### src/rtl/axis_lattice_loader.sv
// ---------------------------------------------------------------------------
// axis_lattice_loader
//
// AXI4-Stream slave that loads one complete lattice frame into the nine
// per-direction distribution BRAMs. Every beat carries the nine direction
// values of one cell, and beat k is written to BRAM address k. When all DEPTH
// cells have been committed, the block pulses frame_ready for one cycle. That
// pulse starts the downstream BRAM-to-stream controller.
//
// Optional feature macro: LOADER_TLAST_CHECK_EN
//   defined   : tlast is checked against the beat count. On an early or a
//               missing tlast, frame_error is set and no frame_ready is
//               produced. A missing tlast parks the block in DRAIN, where
//               beats are discarded until a tlast beat arrives.
//   undefined : tlast is ignored, a frame is exactly DEPTH beats, and
//               frame_error is tied low.
//
// Ports
//   s00_axis_aclk    : sole clock
//   s00_axis_areset  : synchronous active-high reset
//   arm              : level, sampled in IDLE to start accepting a frame
//   s00_axis_tvalid  : beat valid
//   s00_axis_tready  : beat accepted when tvalid & tready (decoded from state)
//   s00_axis_tdata   : lanes MSB->LSB: null, n, ne, e, se, s, sw, w, nw
//   s00_axis_tstrb   : byte strobes; a lane is written only if all its bytes
//                      are strobed
//   s00_axis_tlast   : final beat of a frame
//   wr_addr          : BRAM write address shared by all nine BRAMs
//   wr_we            : per-lane write enable, bit 8 = null ... bit 0 = nw
//   wr_null..wr_nw   : lane write data
//   frame_ready      : one-cycle pulse once the full frame is committed
//   busy             : high in every state except IDLE
//   frame_error      : sticky tlast-mismatch flag, cleared by the next arm
// ---------------------------------------------------------------------------
module axis_lattice_loader #(
  parameter int DATA_WIDTH    = 16,
  parameter int DEPTH         = 2500,
  parameter int ADDRESS_WIDTH = 12
) (
  input  logic                         s00_axis_aclk,
  input  logic                         s00_axis_areset,
  input  logic                         arm,
  input  logic                         s00_axis_tvalid,
  output logic                         s00_axis_tready,
  input  logic [9*DATA_WIDTH-1:0]      s00_axis_tdata,
  input  logic [9*DATA_WIDTH/8-1:0]    s00_axis_tstrb,
  input  logic                         s00_axis_tlast,
  output logic [ADDRESS_WIDTH-1:0]     wr_addr,
  output logic [8:0]                   wr_we,
  output logic [DATA_WIDTH-1:0]        wr_null,
  output logic [DATA_WIDTH-1:0]        wr_n,
  output logic [DATA_WIDTH-1:0]        wr_ne,
  output logic [DATA_WIDTH-1:0]        wr_e,
  output logic [DATA_WIDTH-1:0]        wr_se,
  output logic [DATA_WIDTH-1:0]        wr_s,
  output logic [DATA_WIDTH-1:0]        wr_sw,
  output logic [DATA_WIDTH-1:0]        wr_w,
  output logic [DATA_WIDTH-1:0]        wr_nw,
  output logic                         frame_ready,
  output logic                         busy,
  output logic                         frame_error
);

  localparam int LANES       = 9;
  localparam int LANE_BYTES  = DATA_WIDTH / 8;
  localparam int FRAME_WIDTH = LANES * DATA_WIDTH;
  localparam logic [ADDRESS_WIDTH-1:0] LAST_ADDR = ADDRESS_WIDTH'(DEPTH - 1);

  typedef enum logic [1:0] {
    IDLE  = 2'd0,
    RECV  = 2'd1,
    DONE  = 2'd2,
    DRAIN = 2'd3
  } state_e;

  state_e                   state_q, state_d;
  logic [ADDRESS_WIDTH-1:0] cnt_q, cnt_d;
  logic [ADDRESS_WIDTH-1:0] addr_q, addr_d;
  logic [LANES-1:0]         we_q, we_d;
  logic [FRAME_WIDTH-1:0]   data_q, data_d;
  logic                     frame_ready_q, frame_ready_d;
  logic [LANES-1:0]         lane_we;
  logic                     beat_fire;

`ifdef LOADER_TLAST_CHECK_EN
  logic                     err_q, err_d;
`else
  logic                     unused_tlast;
  assign unused_tlast = s00_axis_tlast;
`endif

  // tready is a pure decode of the state register, so it never depends
  // combinationally on tvalid. DRAIN keeps accepting beats so that a stream
  // with a missing tlast can be flushed.
  assign s00_axis_tready = (state_q == RECV) || (state_q == DRAIN);
  assign beat_fire       = s00_axis_tvalid && s00_axis_tready;

  // A lane is written only when every byte of it is strobed. A partially
  // strobed lane is dropped, because a half-written direction value would
  // corrupt the distribution.
  always_comb begin
    lane_we = '0;
    for (int i = 0; i < LANES; i++) begin
      lane_we[i] = &s00_axis_tstrb[i*LANE_BYTES +: LANE_BYTES];
    end
  end

  // Next-state logic for the loader FSM and its registered write port.
  // wr_we defaults to zero, so a write is emitted only in the cycle after an
  // accepted beat. Address and lane data hold their last value between
  // writes, which is harmless because nothing is written then. The counter
  // stops at DEPTH-1 and is cleared only by the next arm, so it never wraps
  // inside a frame.
  always_comb begin
    state_d       = state_q;
    cnt_d         = cnt_q;
    addr_d        = addr_q;
    we_d          = '0;
    data_d        = data_q;
    frame_ready_d = 1'b0;
`ifdef LOADER_TLAST_CHECK_EN
    err_d         = err_q;
`endif
    case (state_q)
      IDLE: begin
        if (arm) begin
          state_d = RECV;
          cnt_d   = '0;
`ifdef LOADER_TLAST_CHECK_EN
          err_d   = 1'b0;
`endif
        end
      end
      RECV: begin
        if (beat_fire) begin
          data_d = s00_axis_tdata;
          addr_d = cnt_q;
          we_d   = lane_we;
`ifdef LOADER_TLAST_CHECK_EN
          if (cnt_q == LAST_ADDR) begin
            if (s00_axis_tlast) begin
              state_d = DONE;
            end else begin
              state_d = DRAIN;
              err_d   = 1'b1;
            end
          end else if (s00_axis_tlast) begin
            state_d = IDLE;
            err_d   = 1'b1;
          end else begin
            cnt_d = cnt_q + ADDRESS_WIDTH'(1);
          end
`else
          if (cnt_q == LAST_ADDR) begin
            state_d = DONE;
          end else begin
            cnt_d = cnt_q + ADDRESS_WIDTH'(1);
          end
`endif
        end
      end
      DONE: begin
        // The last write went out in the cycle before this one, so the BRAMs
        // already hold the whole frame when the pulse reaches the next stage.
        frame_ready_d = 1'b1;
        state_d       = IDLE;
      end
      DRAIN: begin
`ifdef LOADER_TLAST_CHECK_EN
        if (beat_fire && s00_axis_tlast) begin
          state_d = IDLE;
        end
`else
        state_d = IDLE;
`endif
      end
      default: begin
        state_d = IDLE;
      end
    endcase
  end

  // State and output registers. Reset abandons any partial frame and returns
  // every output to zero at the next edge.
  always_ff @(posedge s00_axis_aclk) begin
    if (s00_axis_areset) begin
      state_q       <= IDLE;
      cnt_q         <= '0;
      addr_q        <= '0;
      we_q          <= '0;
      data_q        <= '0;
      frame_ready_q <= 1'b0;
`ifdef LOADER_TLAST_CHECK_EN
      err_q         <= 1'b0;
`endif
    end else begin
      state_q       <= state_d;
      cnt_q         <= cnt_d;
      addr_q        <= addr_d;
      we_q          <= we_d;
      data_q        <= data_d;
      frame_ready_q <= frame_ready_d;
`ifdef LOADER_TLAST_CHECK_EN
      err_q         <= err_d;
`endif
    end
  end

  assign wr_addr     = addr_q;
  assign wr_we       = we_q;
  assign wr_null     = data_q[8*DATA_WIDTH +: DATA_WIDTH];
  assign wr_n        = data_q[7*DATA_WIDTH +: DATA_WIDTH];
  assign wr_ne       = data_q[6*DATA_WIDTH +: DATA_WIDTH];
  assign wr_e        = data_q[5*DATA_WIDTH +: DATA_WIDTH];
  assign wr_se       = data_q[4*DATA_WIDTH +: DATA_WIDTH];
  assign wr_s        = data_q[3*DATA_WIDTH +: DATA_WIDTH];
  assign wr_sw       = data_q[2*DATA_WIDTH +: DATA_WIDTH];
  assign wr_w        = data_q[1*DATA_WIDTH +: DATA_WIDTH];
  assign wr_nw       = data_q[0 +: DATA_WIDTH];
  assign frame_ready = frame_ready_q;
  assign busy        = (state_q != IDLE);
`ifdef LOADER_TLAST_CHECK_EN
  assign frame_error = err_q;
`else
  assign frame_error = 1'b0;
`endif

endmodule

### config.mk
export PLATFORM = ihp-sg13g2
export DESIGN_NAME = axis_lattice_loader
export DESIGN_NICKNAME = d
export VERILOG_FILES = /design/src/rtl/axis_lattice_loader.sv
export SDC_FILE = /design/constraint.sdc
export NUM_CORES = 1
export LEC_CHECK = 0
export BUFFER_PORTS_ARGS = -buffer_cell sg13g2_buf_2
export CAP_MARGIN = 20
export CORE_MARGIN = 22
export CORE_UTILIZATION = 45
export DETAILED_ROUTE_END_ITERATION = 8
export PLACE_DENSITY = 0.78
export SETUP_SLACK_MARGIN = 0.1
export SLEW_MARGIN = 40
export SYNTH_ARGS = -nofsm -noshare
export SYNTH_HDL_FRONTEND = slang
export SYNTH_SLANG_ARGS = --single-unit
### constraint.sdc
create_clock -name s00_axis_aclk -period 1.2 [get_ports s00_axis_aclk]
set_clock_uncertainty 0.05 [all_clocks]
set_input_delay 0.12 -clock s00_axis_aclk [delete_from_list [all_inputs] [get_ports s00_axis_aclk]]
set_output_delay 0.12 -clock s00_axis_aclk [all_outputs]
set_load 0.01 [all_outputs]
==> results of run 1 <==
## state kept, by name (all words and copies together) (netlist names)
| name | flops |
|---|---|
| data_q | 144 |
| cnt_q | 12 |
| wr_addr | 12 |
| wr_we | 9 |
| state_q | 2 |
| frame_ready | 1 |
## routing by layer
metal | vias to the layer above | wire (um)
Metal4 | 12 | 7667
Metal2 | 4942 | 32850
Metal3 | 806 | 20930
Metal5 | - | 96
Metal1 | 4260 | -
## cells in the final DEF (no fill, tap or decap), types with 5 or more instances in the layout
cell,instances
nor2_1,12
inv_1,16
nand2_1,126
nor2_2,5
dfrbpq_1,169
buf_4,7
nor3_2,5
buf_16,67
and3_1,10
nand2b_1,5
dlygate4sd3_1,165
buf_2,356
buf_1,66
a21oi_1,16
buf_8,48
nand4_1,7
dfrbpq_2,11
tiehi,180
a21oi_2,142
nand2_2,194
## power by group through the flow
stage          Sequential [mW]  Clock (mW)  Combinational (mW)
2_1_floorplan             8.53           0               0.339
3_3_place_gp              8.50           0               0.861
3_5_place_dp              8.50           0               0.876
4_1_cts                   8.44        5.94                1.26
5_1_grt                   8.46        6.40                2.02
6_report                  8.46        6.17                1.93
## metrics by stage
stage	area, um^2	total power [mW]	setup WS, ps	hold slack, ps
floorplan	15370	8.874	29.34	160.5
finish	27030	16.56	-315.6	237.6
global placement	18780	9.358	27.44	227.6
detailed placement	18780	9.381	-35.64	228.3
CTS	23340	15.64	20.87	206.0
global route	27030	16.89	-349.8	221.6
## logic make-up after synthesis
| kind of cell | synth area share (%) |
|---|---|
| xor gates and xnor gates | 0.7249 |
| DFF | 62.91 |
| AOI/OAI and AO/OA | 10.76 |
| muxes | 0.1294 |
| other | 0.1036 |
| buffers and inverters | 4.362 |
| and+or+nand+nor | 21.01 |
## layout make-up
type / count / area [um^2]
Sequential cell: 180 / 8838
Clock buffer: 49 / 1504
Multi-Input combinational cell: 556 / 6118
Fill cell: 698 / 3598
Inverter: 4 / 21.77
Timing Repair Buffer: 660 / 9172
Tie cell: 181 / 1314
Clock inverter: 12 / 65.32
## worst max-delay path by stage
| stage | startpoint | end | slack [ps] | cells after the start |
|---|---|---|---|---|
| 2_1_floorplan | cnt_q[2]$_SDFFE_PP0P_ | cnt_q[0]$_SDFFE_PP0P_ | 30 | 6 |
| 3_3_place_gp | state_q[0]$_SDFFE_PP0P_ | wr_we[0]$_SDFF_PP0_ | 30 | 6 |
| 3_5_place_dp | state_q[0]$_SDFFE_PP0P_ | cnt_q[9]$_SDFFE_PP0P_ | -40 | 5 |
| 4_1_cts | cnt_q[2]$_SDFFE_PP0P_ | cnt_q[11]$_SDFFE_PP0P_ | 20 | 6 |
| 5_1_grt | cnt_q[7]$_SDFFE_PP0P_ | cnt_q[0]$_SDFFE_PP0P_ | -350 | 8 |
| 6_report | cnt_q[7]$_SDFFE_PP0P_ | cnt_q[0]$_SDFFE_PP0P_ | -320 | 8 |
## timing repair
item | CTS | global route
hold endpoints to repair | 155 | 0
setup buffers | 9 | 44
setup endpoints to repair | 162 | 166
resized for setup | 50 | 500
pin swaps | 13 | 220
hold buffers | 165 | 0
==> flow_summary.ini, run 1 <==
[outcome]
run_status = finished, violations left
violations = max-fanout violations, negative setup slack

[pwr]
clockPowerShare_pct = 37.3
p_switching_mw = 3.153
p_seq_share_pct = 51.1
vdd_drop_max_uv = 9216
switching_share_pct = 19.04
leakagePower_nw = 589.3
p_int_mw = 13.41
p_per_area_nw_per_um2 = 612.6
combPwrFrac_pct = 11.7

[setup_path]
crit_type = reg2reg
cpLargestDelayFamily = simple AND/OR/NAND/NOR gates
critPathCaptureType = flip-flop
critPathRequiredTime_ps = 1390
r2r_start = cnt_q[7]$_SDFFE_PP0P_
path_cells = nand4_1, nor4_2, buf_2, o21ai_1, buf_4, buf_1, mux2_1, nor2_2
r2r_end = cnt_q[0]$_SDFFE_PP0P_
crit_fanout = 4
path_buf_inv = 3
rrSetupSlack_ps = -320
slowest_delay_ps = 230
cp_slowest_cell = nor4_2
crit_arrival_ps = 1710
r2r_cells = 8
startpoint_type = flip-flop

[floorplanning]
ios = 336
dieArea_um2 = 48610
rows = 46
initial_core_util_pct = 45.76
dieHeight_um = 220.5
nWellTaps = 0
coreArea_um2 = 30630
fp.dieW_um = 220.5

[detailed_routing]
drt_pass1_iterations = 5
initialDrtViolationCount = 969
avgViaCountPerCell = 6.102
routed_wl_mm = 61.55
drcViolationCount = 0
final_antenna_net_count = 0
wl_per_cell_um = 37.48
vias = 10020

[global_route]
first_global_vias = 8558
gr-total-overflow = 0
grt_usage_pct = 12.48
metal2_usage_pct = 35.61
antenna_found_initial = 0
grt_first_pass_wirelength_mm = 67.36
grt_max_degree = 17
use_metal4_pct = 1.354
grt.busiest_layer = Metal2
use_metal3_pct = 15.49

[min_path]
whs_endpoint = state_q[0]$_SDFFE_PP0P_
hold_start = state_q[1]$_SDFFE_PP0P_
whs_path_depth = 1
min_path_type = reg2reg

[yosys]
synth.most_common_cell = nand2_1
yosysWarnings = 1
ys_top_cells_by_count = 320 x nand2_1, 180 x dfrbpq_1, 158 x a21oi_1
yosysTopAreaCell = dfrbpq_1
synthCells = 806
synth_area_um2 = 14020
synth_flop_cell = dfrbpq_1
seq_area_frac_synth_pct = 62.91
synth.top_cell.area_share_pct = 62.91
ys_ff_latch = 180
ys_types = 27
syn_avg_cell_area_um2 = 17.39
synth.top_cells.by_area = dfrbpq_1 63%, nand2_1 17%, a21oi_1 10%

[sta]
period_minus_slack_ps = 1516
slew_headroom_pct = 88.47
setup_viol = 19
slew_viol_final = 0
tns_ps = -1914
setup_ws_ps = -315.6
fmax_mhz = 659.8
worstMarginPinSlew_ps = 289.2
rsz0062_at_grt = true
fin_crit_sh_pct = 126.3
drv_fanout = 1
final-hold-violation-count = 0

[finish]
area_growth_pct = 92.87
antennaDiodeCount = 0
layout.nets = 1799
drive_gt1_share_pct = 51.28
final_core_util_pct = 88.25
fin_cells = 1642

[clock_tree]
cts_buffers = 49
cts_sinks = 180
clock_latency_ps = 380
clockRootBuffer = buf_8
clk_pin_slew_worst_paths_ps = 30
cts.path.max_buffers = 3
cts.htree.levels = 5
cts_tree = built

[flow_run]
maxCapViolCount = 0

[placed_design]
gp_congestion = 0.6122
port_buffers = 333
dp_cells = 1364
hpwlAfterDp_mm = 29.60
Note: power is estimated with default switching activity, not from simulation.
==> run 2, diff against run 1 <==
- PLACE_DENSITY: 0.78 -> 0.75
- clock period: 1.2 -> 1.4 ns (I/O delays scaled with it)
==> flow_summary.ini, run 2 (synthesis gave the netlist of run 1 again) <==
[detailed_routing]
vias = 8486
final_antenna_net_count = 0
drcViolationCount = 0
avgViaCountPerCell = 5.371
drt_pass1_iterations = 4
routed_wl_mm = 44.76
wl_per_cell_um = 28.33
initialDrtViolationCount = 471

[pwr]
p_seq_share_pct = 53.9
combPwrFrac_pct = 8.1
vdd_drop_max_uv = 17410
p_switching_mw = 2.259
p_per_area_nw_per_um2 = 586.3
leakagePower_nw = 693.2
switching_share_pct = 16.82
clockPowerShare_pct = 38.0
p_int_mw = 11.17

[sta]
worstMarginPinSlew_ps = 260.8
setup_viol = 0
fin_crit_sh_pct = 87.56
drv_fanout = 1
tns_ps = 0
whs_ps = 15.59
slew_viol_final = 0
period_minus_slack_ps = 1226
fmax_mhz = 815.7
rsz0062_at_grt = true
final-hold-violation-count = 0
slew_headroom_pct = 89.60

[clock_tree]
clock_latency_ps = 370
clk_pin_slew_worst_paths_ps = 30
cts_buffers = 49
cts_sinks = 180
cts.path.max_buffers = 3
cts.htree.levels = 5
cts_tree = built
clockRootBuffer = buf_8

[global_route]
grt_usage_pct = 12.02
antenna_found_initial = 0
first_global_vias = 8450
gr-total-overflow = 0
grt_max_degree = 17
grt_first_pass_wirelength_mm = 65.16

[min_path]
whs_path_depth = 3
hold_start = s00_axis_areset
min_path_type = in2reg

[floorplanning]
ios = 336
rows = 46
dieHeight_um = 220.5
initial_core_util_pct = 45.76
nWellTaps = 0
fp.dieW_um = 220.5
dieArea_um2 = 48610
coreArea_um2 = 30630

[finish]
drive_gt1_share_pct = 26.52
final_common_cell = buf_2
area_growth_pct = 63.42
final_core_util_pct = 74.78
fin_cells = 1580
antennaDiodeCount = 0
fillers = 1239
max_flop_register = data_q
final_cell_mix = 349 x buf_2, 320 x nand2_1, 180 x tiehi
largest_reg_flops = 144
layout.nets = 1737

[setup_path]
critPathRequiredTime_ps = 1600
startpoint_type = flip-flop
crit_arrival_ps = 1420
r2r_start = cnt_q[2]$_SDFFE_PP0P_
crit_start = cnt_q[2]$_SDFFE_PP0P_
crit_type = reg2reg
r2r_cells = 6
critPathCaptureType = flip-flop
crit_fanout = 6

[placed_design]
gp_congestion = 0.5848
dp_cells = 1354
hpwlAfterDp_mm = 29.61
port_buffers = 333

[outcome]
violations = max-fanout violations
run_status = finished, violations left

[flow_run]
maxCapViolCount = 0
[run 2: power by group through the flow]
stage / logic [mW] / registers [mW] / clock network (mW)
after floorplan: 0.282 / 7.32 / 0
after global placement: 0.719 / 7.28 / 0
after detailed placement: 0.731 / 7.29 / 0
after CTS: 1.03 / 7.23 / 5.12
after global routing: 1.17 / 7.24 / 5.38
final: 1.09 / 7.24 / 5.11
[run 2: repair_timing]
item / 4_1_cts / 5_1_grt
setup buffers: 0 / 1
endpoints found under the hold margin: 155 / 0
gates resized for setup: 1 / 20
setup endpoints to repair: 2 / 96
pin swaps: 0 / 3
hold buffers: 164 / 0
[run 2: critical path, stage by stage, from the launching register on]
cell and delay (ps):
dfrbpq_1 220, or4_1 250, nor4_2 130, o21ai_1 170, buf_1 110, mux2_1 120
nor2_2 50
[run 2: path summary, 6_finish.rpt]
path | endpoint | slack [ps]
setup / recovery | cnt_q[0]$_SDFFE_PP0P_ | 170
hold / removal | data_q[15]$_SDFFE_PP0P_ | 20
setup reg to reg | cnt_q[0]$_SDFFE_PP0P_ | 170
hold reg to reg | data_q[105]$_SDFFE_PP0P_ | 250
[run 2: stage by stage]
step | worst slack [ps] | power (mW) | area, um^2
2_1_floorplan | 177.8 | 7.598 | 15320
3_3_place_gp | 127.3 | 8.003 | 18580
3_5_place_dp | 97.07 | 8.020 | 18580
4_1_cts | 111.6 | 13.38 | 22830
5_1_grt | 87.97 | 13.80 | 22910
6_report | 174.1 | 13.43 | 22910
[run 2: metal layers]
| layer | vias up | routed length (um) | global-route usage (%) |
|---|---|---|---|
| Metal5 | - | 54 | 0 |
| Metal1 | 4128 | - | - |
| Metal4 | 8 | 2955 | 1.199 |
| Metal3 | 363 | 16930 | 15.89 |
| Metal2 | 3987 | 24820 | 33.15 |
[run 2: area by class of cell]
cell class	instances	area, um^2	share of cell area (%)
Timing Repair Buffer	598	6594	28.79
Clock inverter	12	65.32	0.2852
Clock buffer	49	1504	6.567
Inverter	4	21.77	0.09506
Multi-Input combinational cell	556	4583	20.01
Sequential cell	180	8823	38.52
Tie cell	181	1314	5.735
